===== src/rtl/pc_gen.sv =====
// Program-counter generator: prioritised redirect/exception/sequential next-PC with a one-entry pending redirect slot.
// Latency: pc updates one cycle after an accepted fetch; redirected/misalign pulse in the cycle the new pc/pend is loaded.
// Backpressure: pc is held stable while pc_valid & ~(pc_ready & ~stall); late redirects are queued in the pending slot.
module pc_gen #(
    parameter int              XLEN     = 32,
    parameter int              NSRC     = 3,
    parameter int              INC      = 4,
    parameter logic [XLEN-1:0] RESET_PC = XLEN'(32'h0000_3000),
    parameter logic [XLEN-1:0] EXC_VEC  = XLEN'(32'h0000_4180)
) (
    input  logic                 clk,
    input  logic                 rst_n,
    input  logic [NSRC-1:0]      src_req,
    input  logic [NSRC*XLEN-1:0] src_addr,
    input  logic                 exc_req,
    input  logic                 stall,
    input  logic                 halt,
    input  logic                 pc_ready,
    output logic [XLEN-1:0]      pc,
    output logic                 pc_valid,
    output logic [XLEN-1:0]      pc_plus,
    output logic                 redirected,
    output logic                 misalign
);

    typedef enum logic [1:0] {BOOT, RUN, HOLD, HALT} state_t;

    state_t          state;
    logic [XLEN-1:0] pend_addr;
    logic [XLEN-1:0] src_sel;
    logic [XLEN-1:0] target;
    logic            src_any;
    logic            src_mis;
    logic            tgt_mis;
    logic            redir;
    logic            acc;

    assign pc_plus = pc + XLEN'(INC);
    assign acc     = pc_valid & pc_ready & ~stall;

    // Later iterations overwrite earlier ones, so the highest requesting index wins.
    always_comb begin
        src_sel = '0;
        src_any = 1'b0;
        for (int i = 0; i < NSRC; i++) begin
            if (src_req[i]) begin
                src_any = 1'b1;
                src_sel = src_addr[i*XLEN +: XLEN];
            end
        end
        src_mis = src_any & (src_sel[1:0] != 2'b00);
        redir   = exc_req | src_any;
        tgt_mis = ~exc_req & src_mis;
        target  = (exc_req | src_mis) ? EXC_VEC : src_sel;
    end

    always_ff @(posedge clk or negedge rst_n) begin
        if (!rst_n) begin
            state      <= BOOT;
            pc         <= RESET_PC;
            pc_valid   <= 1'b0;
            pend_addr  <= '0;
            redirected <= 1'b0;
            misalign   <= 1'b0;
        end else begin
            redirected <= 1'b0;
            misalign   <= 1'b0;
            case (state)
                BOOT: begin
                    state    <= RUN;
                    pc_valid <= 1'b1;
                end
                RUN, HOLD: begin
                    // halt outranks src redirects but yields to an exception; leaving HOLD drops pend.
                    if (halt && !exc_req) begin
                        state    <= HALT;
                        pc_valid <= 1'b0;
                    end else if (acc) begin
                        state <= RUN;
                        if (redir) begin
                            pc         <= target;
                            redirected <= 1'b1;
                            misalign   <= tgt_mis;
                        end else if (state == HOLD) begin
                            pc         <= pend_addr;
                            redirected <= 1'b1;
                        end else begin
                            pc <= pc_plus;
                        end
                    end else if (redir) begin
                        pend_addr <= target;
                        misalign  <= tgt_mis;
                        state     <= HOLD;
                    end
                end
                HALT: begin
                    if (exc_req) begin
                        pc         <= EXC_VEC;
                        pc_valid   <= 1'b1;
                        redirected <= 1'b1;
                        state      <= RUN;
                    end
                end
                default: begin
                    state    <= BOOT;
                    pc_valid <= 1'b0;
                end
            endcase
        end
    end

endmodule

===== config.mk =====
export PLATFORM = ihp-sg13g2
export DESIGN_NAME = pc_gen
export DESIGN_NICKNAME = d
export VERILOG_FILES = /design/src/rtl/pc_gen.sv
export SDC_FILE = /design/constraint.sdc
export NUM_CORES = 1
export LEC_CHECK = 0
export ABC_AREA = 1
export BUFFER_PORTS_ARGS = -buffer_cell sg13g2_buf_2
export CAP_MARGIN = 20
export CELL_PAD_IN_SITES_DETAIL_PLACEMENT = 1
export CELL_PAD_IN_SITES_GLOBAL_PLACEMENT = 2
export CORE_MARGIN = 25
export CORE_UTILIZATION = 30
export CTS_BUF_LIST = sg13g2_buf_4 sg13g2_buf_8
export DETAILED_ROUTE_END_ITERATION = 10
export GPL_ROUTABILITY_DRIVEN = 0
export PLACE_DENSITY_LB_ADDON = 0.08
export SETUP_SLACK_MARGIN = 0.15
export SKIP_CTS_REPAIR_TIMING = 1
export SYNTH_ARGS = -nofsm -noshare
export SYNTH_HDL_FRONTEND = slang
export SYNTH_SLANG_ARGS = --single-unit

===== constraint.sdc =====
create_clock -name clk -period 2.3 [get_ports clk]
set_input_delay 0.23 -clock clk [delete_from_list [all_inputs] [get_ports clk]]
set_output_delay 0.23 -clock clk [all_outputs]
set_load 0.1 [all_outputs]

# Yosys cells after proc, flatten, opt, wreduce, memory -nomap -nowiden
# Index checks and enable logic that the tools add are counted.
dict set report op_classes {
  addsub 1
  n_eq_ne 8
  n_mux 30
  bitwise_logic 10
  n_reduce_logical 10
}
# cell n
set op_table {}
lappend op_table {{$mux 32} 9}
lappend op_table {{$pmux 32 s2} 1}
lappend op_table {{$add 32x3->32 const B} 1}
lappend op_table {{$mux 1} 13}
lappend op_table {{$mux 2} 4}
lappend op_table {{$ne 2x2->1 const B} 4}
lappend op_table {{$reduce_and 4->1} 2}
lappend op_table {{$pmux 2 s3} 1}
lappend op_table {{$and 1x1->1} 4}
lappend op_table {{$eq 2x2->1 const B} 2}
lappend op_table {{$ne 4x4->1 const B} 1}
lappend op_table {{$not 1->1} 4}
lappend op_table {{$reduce_and 2->1} 2}
lappend op_table {{$reduce_bool 2->1} 2}
lappend op_table {{$pmux 1 s3} 1}
lappend op_table {{$eq 2x1->1 const B} 1}
lappend op_table {{$logic_not 2->1} 1}
lappend op_table {{$or 1x1->1} 2}
lappend op_table {{$pmux 1 s2} 1}
lappend op_table {{$reduce_or 2->1} 1}
lappend op_table {{$logic_and 1x1->1} 1}
lappend op_table {{$logic_not 1->1} 1}
dict set report word_totals {
  reg_bits 69
  inputBits 105
  out_inout_bits 67
  wordCells 65
}

# Depth between registers and ports, before layout
# Gate-level depths: netlist (run 1).
dict set report depth {
  word_depth 11
  mapped_depth 16
  depth_no_buf 16
}

# Least setup slack after synthesis (run 1)
# No wires, ideal clock.
dict set report synth_path {
  path_kind {flip-flop to flip-flop}
  start {reg pc[2]}
  end {reg pc[28]}
  arrival_ns 2.951
  t_required_ns 2.180
  setup_slack_ns -0.771
  path_stages_with_launch 14
  path_buffers 0
  path_cell_list {dfrbpq_1 nand2_2 nor3_2 nand4_1 nor3_2 nand4_1 nor3_2 nand4_1 nor3_2 xor2_1 nor2_1 o21ai_1 nand2_1 nand2_1}
}
dict set report synth_between {
  elab_chain_len 6
}
# item line_no
set synth_rtl {}
lappend synth_rtl {{from (decl)} 19} ;# output logic [XLEN-1:0] pc,
lappend synth_rtl {{from (signal assigned)} 81} ;# pc <= target;
lappend synth_rtl {{from (signal assigned)} 85} ;# pc <= pend_addr;
lappend synth_rtl {{from (signal assigned)} 88} ;# pc <= pc_plus;
lappend synth_rtl {{$add 32x3->32} 38} ;# assign pc_plus = pc + XLEN'(INC);
lappend synth_rtl {{via pc_plus[28]} 21} ;# output logic [XLEN-1:0] pc_plus,
lappend synth_rtl {{$mux 32} 84} ;# end else if (state == HOLD) begin
lappend synth_rtl {{$mux 32} 80} ;# if (redir) begin
lappend synth_rtl {{$mux 32} 78} ;# end else if (acc) begin
lappend synth_rtl {{$mux 32} 75} ;# if (halt && !exc_req) begin
lappend synth_rtl {{$pmux 32 s2} 68} ;# case (state)
# The timed path passes the listed nets, and every way through them passes these cells. The select of a mux whose other input is x is not followed.
# A chain may end at the register's enable or synchronous reset.

# Final worst setup path (run 1)
dict set report layout_path {
  start {reg pc[3]}
  end {out pc_plus[26]}
}
dict set report layout_between {
  elab_chain_len 1
}
# item line_no
set layout_rtl {}
lappend layout_rtl {{$add 32x3->32} 38}
lappend layout_rtl {{to (decl)} 21}
# Every way passes these cells.

==> results of run 1 <==
[cell families (layout without fill, tap and decap cells)]
logic type / after synthesis / in the layout
AND/OR/NAND/NOR: 229 / 229
buffers and inverters: 97 / 363
XOR/XNOR: 16 / 16
other: 1 / 4
flip-flops: 65 / 65
AO/OA/AOI/OAI: 190 / 190
multiplexers: 1 / 1
[path summary, 6_finish.rpt]
kind / slack, ns / startpoint / endpoint / cells past startpoint
min: 0.14 / halt / misalign / 2
min reg2reg: 0.30 / pend_addr[14] / pend_addr[14] / 2
min in group asynchronous: 0.23 / rst_n / pc[24] / 1
max in group asynchronous: 1.30 / rst_n / pend_addr[10] / 4
max: -0.02 / pc[3] / pc_plus[26] / 11
max reg2reg: 0.06 / pc[3] / pc[27] / 18
[cell type report]
| type | count | area [sq um] | area share [%] |
|---|---|---|---|
| clock buffer | 17 | 401 | 3.67 |
| sequential | 65 | 3190 | 29.2 |
| tie | 4 | 29.0 | 0.265 |
| clock inverter | 15 | 81.6 | 0.747 |
| timing repair buffer | 273 | 2930 | 26.8 |
| multi-input combinational | 436 | 3970 | 36.3 |
| inverter | 58 | 327 | 2.99 |
[registers in the layout, summed over array words and instances, names as in the netlist]
signal,cells
redirected,1
pc,30
pend_addr,30
pc_valid,1
state,2
misalign,1
[critical path: cells and delay by family, from the launching register on]
kind	cells	cell delay, ns
buffers and inverters	1	0.15
XOR/XNOR	1	0.19
AND/OR/NAND/NOR	9	1.34
flip-flops	1	0.19
[per-layer routing]
| metal | up-vias | routed length (um) |
|---|---|---|
| Metal1 | 2569 | - |
| Metal2 | 2421 | 12700 |
| Metal4 | 0 | 91 |
| Metal5 | - | 0 |
| Metal3 | 34 | 14800 |
[cell usage in the layout, fill, tap and decap left out, types with 3 or more instances in the layout]
cell type        count
sg13g2_a22oi_1      29
sg13g2_inv_1        69
sg13g2_nand4_1       4
sg13g2_tielo         4
sg13g2_nor2_1       56
sg13g2_a21oi_1      45
sg13g2_inv_2         3
sg13g2_nand2_1     110
sg13g2_a221oi_1      5
sg13g2_buf_8        22
sg13g2_nor3_2        5
sg13g2_buf_16       15
sg13g2_nand3_1       8
sg13g2_o21ai_1     107
sg13g2_nand2_2      17
sg13g2_nor2_2       12
sg13g2_xnor2_1      14
sg13g2_dfrbpq_1     61
sg13g2_buf_1        88
sg13g2_dfrbpq_2      4
sg13g2_buf_2       165
sg13g2_nor3_1        5
[report_power, final]
group | total [mW] | switching, mW | internal, mW
Clock | 0.906 | 0.349 | 0.557
Combinational | 2.04 | 1.41 | 0.632
Sequential | 2.22 | 0.152 | 2.07
Total | 5.17 | 1.91 | 3.26
[Yosys cell counts, types with 4 or more instances]
cell type and count:
sg13g2_nand2_1 126, sg13g2_o21ai_1 107, sg13g2_nor2_1 67, sg13g2_dfrbpq_1 65, sg13g2_inv_1 58, sg13g2_a21oi_1 47
sg13g2_buf_1 33, sg13g2_a22oi_1 29, sg13g2_xnor2_1 14, sg13g2_nand3_1 8, sg13g2_nor3_1 6, sg13g2_a221oi_1 5
sg13g2_buf_8 5, sg13g2_nand4_1 4, sg13g2_nor3_2 4
[per-stage QoR]
step	utilization [%]	setup TNS, ns	power, mW
2_1_floorplan	-	-5.35	3.57
3_3_place_gp	39.4	0	4.20
3_5_place_dp	39.4	0	4.24
4_1_cts	41.3	-0.769	5.16
5_1_grt	43.1	-1.56	5.43
6_report	43.1	-0.0399	5.17
==> PnR_summary.wiki, run 1 <==
{| class="wikitable"
! Metric !! Value
|-
| Number of max-capacitance violations reported || 0
|-
| Final standard cell area without fillers || roughly 11,000 sq um
|-
| Final setup margin || -0.0171 ns
|-
| Syn-to-layout area delta || 41.8%
|-
| DR DRC count || 0
|-
| Worst setup EP type || primary output
|-
| Fill cells || 1,910
|-
| Port buffer count || 167
|-
| Maximum cell stage delay along the critical path || between 0.2 and 0.25 ns
|-
| Slowest CP cell || sg13g2_nand4_1
|-
| Share of the synthesized area in the top cell type || 41.3%
|-
| Average routed wire per standard cell || between 30 and 40 um
|-
| Via count of the routed design || around 5,000
|-
| Clock edge transition at the registers on the reported setup and hold paths || around 0.030 ns
|-
| Largest cells by area after synthesis || sg13g2_dfrbpq_1 (41%), sg13g2_o21ai_1 (13%), sg13g2_nand2_1 (12%)
|-
| Number of standard cells after synthesis || 599
|-
| TritonCTS Buffers || 17
|-
| Multiplexer share of the synthesized area || less than 1%
|-
| Number of buffers on the longest clock path || 2
|-
| Via-to-Cell Ratio || around 5.8
|-
| Part of the Yosys area used for sequential elements || between 40% and 50%
|-
| Buffer type at the clock tree root || sg13g2_buf_8
|-
| Main combinational cell family by area after synthesis || compound AO/OA/AOI/OAI gates
|-
| Detail Route Antenna Nets || 0
|-
| Mapped Area || between 7000 and 8000 sq um
|-
| Post-synth top flop || sg13g2_dfrbpq_1
|-
| DRT Pass-1 Iters || 4
|-
| Count of state elements after synthesis || 65
|-
| Busiest layer in global routing || Metal2
|-
| Pin count of the biggest net entering global routing || 17
|-
| Post-placement worst setup slack || 0.125 ns
|-
| Metal4 track demand over resource in global routing || 0%
|-
| Insertion delay of the later-clocked pin in the worst-skew pair || ~0.23 ns
|-
| Pins over their fanout limit || 1
|-
| Area share of xor/xnor cells in the synthesized design || approximately 3.0%
|-
| Min Hold Slack || 0.144 ns
|-
| Number of warnings reported in the yosys synthesis log || 1
|-
| Via count of the first global-routing pass || ~5,600
|-
| Layout Nets || 960
|-
| Total wire length after detailed routing || between 20,000 and 30,000 um
|-
| Required time worst endpoint || between 2 and 2.5 ns
|-
| Tap Count || 0
|-
| Number of hold violations in the final report || 0
|-
| Placed cells || around 800
|-
| Violation count after the first detailed-routing iteration || approximately 210
|-
| CP Cell Sequence || nand2_2 > nor3_2 > nand4_1 > nor3_2 > nand4_1 > nor3_2 > nand4_1 > nor2_2 > nand2_2 > xnor2_1 > buf_16
|-
| Num rows || 42
|-
| RSZ-0062 raised after global routing || yes
|-
| Maximum fanout along the worst path || 4
|-
| Total routing usage reported by global routing || 7.99%
|-
| Maximum clock frequency || 0.432 GHz
|-
| Chip Height || ~210 um
|-
| Total global routing overflow || 0
|-
| Area enclosed by the die boundary || around 44,000 sq um
|-
| Number of unique standard cell types used by synthesis || 28
|-
| Count of endpoints failing setup in the final report || 3
|-
| Total inserted antenna cells || 0
|-
| Metal2 usage in global routing || approximately 17%
|-
| Syn Area/Cell || between 10 and 15 sq um
|-
| Area of the placeable core || 25,400 sq um
|-
| Max-slew headroom || 85.7%
|-
| Violations in the final reports || max-fanout violations, negative setup slack
|-
| Total number of H-tree levels || 4
|-
| Number of max-slew violations in the final report || 0
|-
| Peak supply drop || 3310 uV
|-
| Width of the die || between 200 and 250 um
|-
| First-pass GRT wire length || 39,600 um
|-
| Number of antenna violations at the first check in global routing || 0
|-
| Initial cell density of the core || a little under a third
|-
| Largest area contributor in the netlist || sg13g2_dfrbpq_1
|-
| Run status || complete, but fails checks
|-
| LEAKAGE || between 800 and 900 nW
|-
| Post-synthesis compound-gate area fraction || 23.5%
|-
| Post-layout min period || 2.32 ns
|-
| Boundary pin count || roughly 170
|-
| Post-route clock period utilization || 101%
|-
| Basic-gate share of the synthesized area counting and, or, nand and nor cells || roughly 23%
|-
| CTS tree || done
|-
| Clk sink count || 65
|-
| PwrDens || roughly 470 nW/um^2
|-
| Max Clock Skew || roughly 0.0026 ns
|-
| DP HPWL || around 23,000 um
|-
| Kind of critical path || flop to primary output
|-
| Sort of element at the start of the critical path || flop
|-
| Global routing Metal3 resource utilization || around 15%
|-
| Non-filler instance count after layout || 868
|-
| Type of the most critical hold path || input port to flop
|-
| Fraction of final layout cells sized beyond drive strength 1 || between 20 and 30%
|-
| CP Data Arrival Time || 2.09 ns
|-
| Post-DP Area || roughly 10,000 sq um
|-
| Slew at the pin closest to its max-slew limit || between 0.3 and 0.4 ns
|}
Note: power is estimated with default switching activity, not from simulation.
==> inputs of run 2 (changes only) <==
- ABC_AREA: 1 -> unset
- CORE_UTILIZATION: 30 -> 32
==> PnR_summary.wiki, run 2 <==
{| class="wikitable"
! Metric !! Value
|-
| Run status || complete, but fails checks
|-
| Violations in the final reports || max-fanout violations
|-
| Area enclosed by the die boundary || 44,200 sq um
|-
| Num rows || 42
|-
| Via count of the first global-routing pass || around 5,300
|-
| Maximum fanout along the worst path || 7
|-
| First-pass GRT wire length || 41,900 um
|-
| Most common cell after layout, fill and taps aside || sg13g2_buf_2
|-
| Sort of element at the start of the critical path || flop
|-
| Buffer type at the clock tree root || sg13g2_buf_8
|-
| Largest registers || pc: 30 flops, pend_addr: 30 flops, state: 2 flops
|-
| Violation count after the first detailed-routing iteration || 205
|-
| Post-synth top flop || sg13g2_dfrbpq_1
|-
| Type of the most critical hold path || input port to async pin
|-
| Seq. cell area || 3200 sq um
|-
| Mapped Area || 8220 sq um
|-
| Maximum clock frequency || between 0.4 and 0.5 GHz
|-
| Area of the placeable core || 25,300 sq um
|-
| Max Clock Skew || ~0.0062 ns
|-
| Number of max-slew violations in the final report || 0
|-
| Number of stages on the worst setup path || 7
|-
| Average routed wire per standard cell || roughly 36 um
|-
| Clock edge transition at the registers on the reported setup and hold paths || 0.03 ns
|-
| Number of hold violations in the final report || 0
|-
| DRT Pass-1 Iters || 4
|-
| Metal3 WL || 12,600 um
|-
| CP top delay family || simple AND/OR/NAND/NOR gates
|-
| Initial cell density of the core || between 30% and 40%
|-
| Count of state elements after synthesis || 65
|-
| Metal4 layer wire length in the routed design || about 580 um
|-
| Required time worst endpoint || slightly above 2 ns
|-
| Largest cells by area after synthesis || sg13g2_dfrbpq_1 (39%), sg13g2_o21ai_1 (10%), sg13g2_nand2_1 (8.8%)
|-
| Total number of H-tree levels || 4
|-
| Kind of critical path || flop to primary output
|-
| Most used cell along the critical path || sg13g2_buf_2
|-
| Maximum cell stage delay along the critical path || around 0.32 ns
|-
| Most frequent cells in the layout || sg13g2_buf_2 (171), sg13g2_nand2_1 (100), sg13g2_o21ai_1 (91)
|-
| Post-placement worst setup slack || between 0.3 and 0.4 ns
|-
| Syn-to-layout area delta || 24.6%
|-
| Insertion delay of the later-clocked pin in the worst-skew pair || between 0.2 and 0.25 ns
|-
| Detail Route Antenna Nets || 0
|-
| Number of max-capacitance violations reported || 0
|-
| Total wire length after detailed routing || between 20,000 and 30,000 um
|-
| RSZ-0062 raised after global routing || no
|-
| DP HPWL || about 24,000 um
|-
| Count of endpoints failing setup in the final report || 0
|-
| Non-filler instance count after layout || between 800 and 900
|-
| Tap Count || 0
|-
| Fraction of final layout cells sized beyond drive strength 1 || around 25%
|-
| Worst Reg-to-Reg Cells || 7
|-
| Number of antenna violations at the first check in global routing || 0
|-
| Pins over their fanout limit || 1
|-
| CP Cell Sequence || nand3_1 > nor3_2 > buf_2 > nand4_1 > xor2_1 > inv_1 > buf_2
|-
| Share of the synthesized area in the top cell type || 38.8%
|-
| Post-route clock period utilization || approximately 87%
|-
| Syn Area/Cell || 13.7 sq um
|-
| Commonest cells in the synthesized netlist || sg13g2_nand2_1 (100), sg13g2_o21ai_1 (91), sg13g2_dfrbpq_1 (65)
|-
| Number of standard cells after synthesis || about 600
|-
| Boundary pin count || ~170
|-
| Part of the Yosys area used for sequential elements || around two fifths
|-
| Total routing usage reported by global routing || 8.61%
|-
| Routed Metal2 length || 15,700 um
|-
| DR DRC count || 0
|-
| TritonCTS Buffers || 17
|-
| CTS tree || done
|-
| Via count of the routed design || about 5,000
|-
| Max-slew headroom || between 70 and 80%
|-
| Number of buffers on the longest clock path || 2
|-
| Slowest CP cell || sg13g2_nor3_2
|-
| Via-to-Cell Ratio || 6.30
|-
| Peak supply drop || 4700 uV
|-
| Chip Height || between 200 and 250 um
|-
| Fill cells || 1,889
|-
| Final setup margin || just under 0.3 ns
|-
| PwrDens || 383 nW/um^2
|-
| Number of unique standard cell types used by synthesis || 32
|-
| Width of the die || 210 um
|-
| Placed cells || ~770
|-
| Slew at the pin closest to its max-slew limit || around 0.57 ns
|-
| Number of warnings reported in the yosys synthesis log || 1
|-
| Largest area contributor in the netlist || sg13g2_dfrbpq_1
|-
| Most frequently used cell type in the post-synthesis netlist || sg13g2_nand2_1
|-
| Combined area of the multi-input logic cells || roughly 4300 sq um
|-
| Post-layout min period || around 2 ns
|-
| Clk sink count || 65
|-
| Setup_tns || 0 ns
|-
| Slack of the worst reg-to-reg path || around 0.5 ns
|-
| Layout Nets || 898
|-
| Total global routing overflow || 0
|-
| Total inserted antenna cells || 0
|-
| Worst setup EP type || primary output
|-
| Port buffer count || around 170
|-
| Pin count of the biggest net entering global routing || 17
|-
| Post-layout util || approximately two fifths
|-
| Buf+Inv Stages, Crit Path || 3
|-
| LEAKAGE || between 900 and 1000 nW
|-
| CP Data Arrival Time || about 1.8 ns
|}
-- run 2: changes by cell type in the layout (fill, tap and decap cells not counted), sizes merged, moves of 7 or more --
cell,change
a21oi,-30
a221oi,+14
a22oi,+16
and2,+16
buf,-37
inv,-28
nand2,-26
nand3,+11
nand4,+12
nor2,-50
nor4,+8
o21ai,-16
xor2,+7
-- run 2: path summary, 6_finish.rpt --
| check | startpoint | to |
|---|---|---|
| worst max register to register | pc_valid | pc[20] |
| worst min-delay path | rst_n | pend_addr[18] |
| worst min register to register | pend_addr[3] | pend_addr[3] |
| max in group asynchronous | rst_n | pend_addr[20] |
| worst max-delay path | pc[3] | pc_plus[22] |
| min in group clk | pend_addr[3] | pend_addr[3] |
-- run 2: area by class of cell --
class,count,share of cell area [%]
multi-input combinational,439,42.4
inverter,30,1.59
timing repair buffer,236,19.8
sequential,65,31.2
clock inverter,15,0.797
clock buffer,17,3.92
tie,4,0.284
-- run 2: kinds of logic (layout without fill, tap and decap cells) --
| group | after synthesis | after routing | share of synthesized area (%) |
|---|---|---|---|
| simple gates | 226 | 226 | 24.0 |
| compound gates | 179 | 179 | 22.3 |
| buf+inv | 93 | 298 | 8.55 |
| flops | 65 | 65 | 38.8 |
| xor+xnor | 28 | 28 | 4.95 |
| mux | 6 | 6 | 1.33 |
| other cells | 1 | 4 | 0.0883 |
-- run 2: routing by layer --
layer   up-vias  share of wire (%)  GRT usage [%]
Metal1     2560                  -              -
Metal2     2458                 54           21.5
Metal3       56                 44           13.6
Metal4        2                2.0          0.235
Metal5        -              0.042              0
-- run 2: power breakdown --
part           internal (mW)  switching (mW)
Clock                  0.557           0.370
Sequential              1.80          0.0887
Combinational          0.300           0.808
Total                   2.66            1.27
-- run 2: per-stage QoR --
step | hold WS, ns | total power [mW] | instance area [sq um]
finish | 0.225 | 3.92 | 10200
global placement | 0.272 | 2.99 | 9730
floorplan | 0.261 | 2.65 | 8250
global route | 0.208 | 4.10 | 10200
CTS | 0.217 | 3.94 | 10200
detailed placement | 0.278 | 3.01 | 9730
==> inputs of run 3 (changes only) <==
- CORE_UTILIZATION: 32 -> 31
- CTS_BUF_LIST: sg13g2_buf_4 sg13g2_buf_8 -> unset
- PLACE_DENSITY_LB_ADDON: 0.08 -> 0.1
==> PnR_summary.wiki, run 3 (synthesized netlist as in run 2, its figures left out) <==
{| class="wikitable"
! Metric !! Value
|-
| Number of max-capacitance violations reported || 0
|-
| Insertion delay of the later-clocked pin in the worst-skew pair || approximately 0.3 ns
|-
| Post-route clock period utilization || a little under nine tenths
|-
| Chip Height || 213 um
|-
| Count of endpoints failing setup in the final report || 0
|-
| Total routing usage reported by global routing || 8.31%
|-
| Average routed wire per standard cell || around 35 um
|-
| Maximum clock frequency || roughly 0.50 GHz
|-
| Worst setup EP type || primary output
|-
| Run status || complete, but fails checks
|-
| Port buffer count || between 150 and 200
|-
| Area enclosed by the die boundary || 45,300 sq um
|-
| Total global routing overflow || 0
|-
| Most common cell after layout, fill and taps aside || sg13g2_buf_2
|-
| TritonCTS Buffers || 17
|-
| Buffer type at the clock tree root || sg13g2_buf_8
|-
| Via count of the first global-routing pass || roughly 5,500
|-
| Startpoint of the worst setup timing path || pc[5]
|-
| Maximum fanout along the worst path || 8
|-
| Area of the placeable core || 25,800 sq um
|-
| Worst Setup EP || pc_plus[24]
|-
| Boundary pin count || around 170
|-
| Final setup margin || about 0.32 ns
|-
| Largest registers || pc: 30 flops, pend_addr: 30 flops, state: 2 flops
|-
| Tap Count || 0
|-
| Critical register-to-register path startpoint || state[0]
|-
| Number of hold violations in the final report || 0
|-
| Peak supply drop || slightly above 10,000 uV
|-
| First-pass GRT wire length || between 40,000 and 50,000 um
|-
| Violation count after the first detailed-routing iteration || ~270
|-
| Post-placement worst setup slack || ~0.37 ns
|-
| Violations in the final reports || max-fanout violations
|-
| Setup_tns || 0 ns
|-
| CTS tree || done
|-
| Num rows || 42
|-
| Min Hold Slack || 0.170 ns
|-
| Total wire length after detailed routing || 28,900 um
|-
| Destination of the worst register-to-register timing path || pend_addr[29]
|-
| Max Clock Skew || 0.00285 ns
|-
| Worst Reg-to-Reg Cells || 8
|-
| DP HPWL || around 24,000 um
|-
| Post-layout util || around two fifths
|-
| Syn-to-layout area delta || 30.1%
|-
| Required time worst endpoint || 2.07 ns
|-
| Via count of the routed design || around 5,100
|-
| PwrDens || around 430 nW/um^2
|-
| DRT Pass-1 Iters || 4
|-
| Number of max-slew violations in the final report || 0
|-
| Fraction of final layout cells sized beyond drive strength 1 || between 20% and 30%
|-
| Width of the die || 213 um
|-
| DR DRC count || 0
|-
| Clock edge transition at the registers on the reported setup and hold paths || around 0.030 ns
|-
| Number of buffers on the longest clock path || 2
|-
| Slew at the pin closest to its max-slew limit || around 0.58 ns
|-
| Pin count of the biggest net entering global routing || 17
|-
| Slack of the worst reg-to-reg path || 0.51 ns
|-
| Max-slew headroom || 76.8%
|-
| Total inserted antenna cells || 0
|-
| Post-layout min period || 1.98 ns
|-
| Sort of element at the start of the critical path || flop
|-
| LEAKAGE || ~920 nW
|-
| Clk sink count || 65
|-
| Number of antenna violations at the first check in global routing || 0
|-
| Via-to-Cell Ratio || around 6.2
|-
| Total number of H-tree levels || 4
|-
| Most frequent cells in the layout || sg13g2_buf_2 (177), sg13g2_nand2_1 (100), sg13g2_o21ai_1 (91)
|-
| Type of the most critical hold path || input port to async pin
|-
| CP Data Arrival Time || between 1.5 and 2 ns
|-
| Detail Route Antenna Nets || 0
|-
| Kind of critical path || flop to primary output
|-
| RSZ-0062 raised after global routing || no
|-
| Initial cell density of the core || a little under a third
|-
| Layout Nets || between 900 and 1,000
|-
| Pins over their fanout limit || 1
|}
==> run 3: cell types whose count changed in the layout (fill, tap and decap cells not counted) <==
cell,delta
sg13g2_buf_16,+16
sg13g2_buf_8,-16
sg13g2_buf_4,+3
sg13g2_nor3_2,-1
sg13g2_nor3_1,+1
sg13g2_buf_2,+6
sg13g2_buf_1,+2
==> run 3: per-layer routing <==
metal	part of all wire, %	routed length (um)	vias up	GRT usage, %
Metal1	-	-	2586	-
Metal2	53	15500	2450	20.1
Metal3	46	13200	56	13.8
Metal4	0.95	274	0	0.0582
Metal5	0	0	-	0
==> run 3: power by group <==
| part | total, mW | internal (mW) | switching (mW) |
|---|---|---|---|
| clock | 1.52 | 1.06 | 0.458 |
| sequential | 1.89 | 1.80 | 0.0921 |
| combinational | 1.14 | 0.320 | 0.821 |
| total | 4.55 | 3.18 | 1.37 |
==> run 3: how the worst min path moves through the flow <==
stage	start	endpoint	cells after the start	slack (ns)
after detailed placement	pend_addr[19]	pend_addr[19]	2	0.27
after floorplan	pend_addr[20]	pend_addr[20]	2	0.26
after global routing	rst_n	pend_addr[10]	1	0.15
after global placement	pend_addr[25]	pend_addr[25]	2	0.27
final	rst_n	pend_addr[11]	1	0.17
after CTS	rst_n	pend_addr[11]	1	0.16
==> run 3: critical path, cell delays in order (launching register included) <==
cell	delay, ns
sg13g2_dfrbpq_2	0.24
sg13g2_nand4_1	0.10
sg13g2_buf_2	0.12
sg13g2_nor3_1	0.08
sg13g2_buf_1	0.17
sg13g2_buf_1	0.16
sg13g2_and4_1	0.16
sg13g2_xnor2_1	0.15
sg13g2_inv_1	0.07
sg13g2_buf_2	0.20
==> run 3: area by class of cell <==
class / instances / area [sq um]
clock buffer: 17 / 749
clock inverter: 15 / 81.6
fill: 1917 / 15100
inverter: 30 / 163
multi-input combinational: 439 / 4330
sequential: 65 / 3200
tie: 4 / 29.0
timing repair buffer: 247 / 2140
==> run 3: stage by stage <==
step | total power [mW] | cell area, sq um | std cells
2_1_floorplan | 2.65 | 8250 | 601
3_3_place_gp | 3.03 | 9760 | 775
3_5_place_dp | 3.05 | 9760 | 775
4_1_cts | 4.58 | 10600 | 807
5_1_grt | 4.74 | 10700 | 817
6_report | 4.55 | 10700 | 817
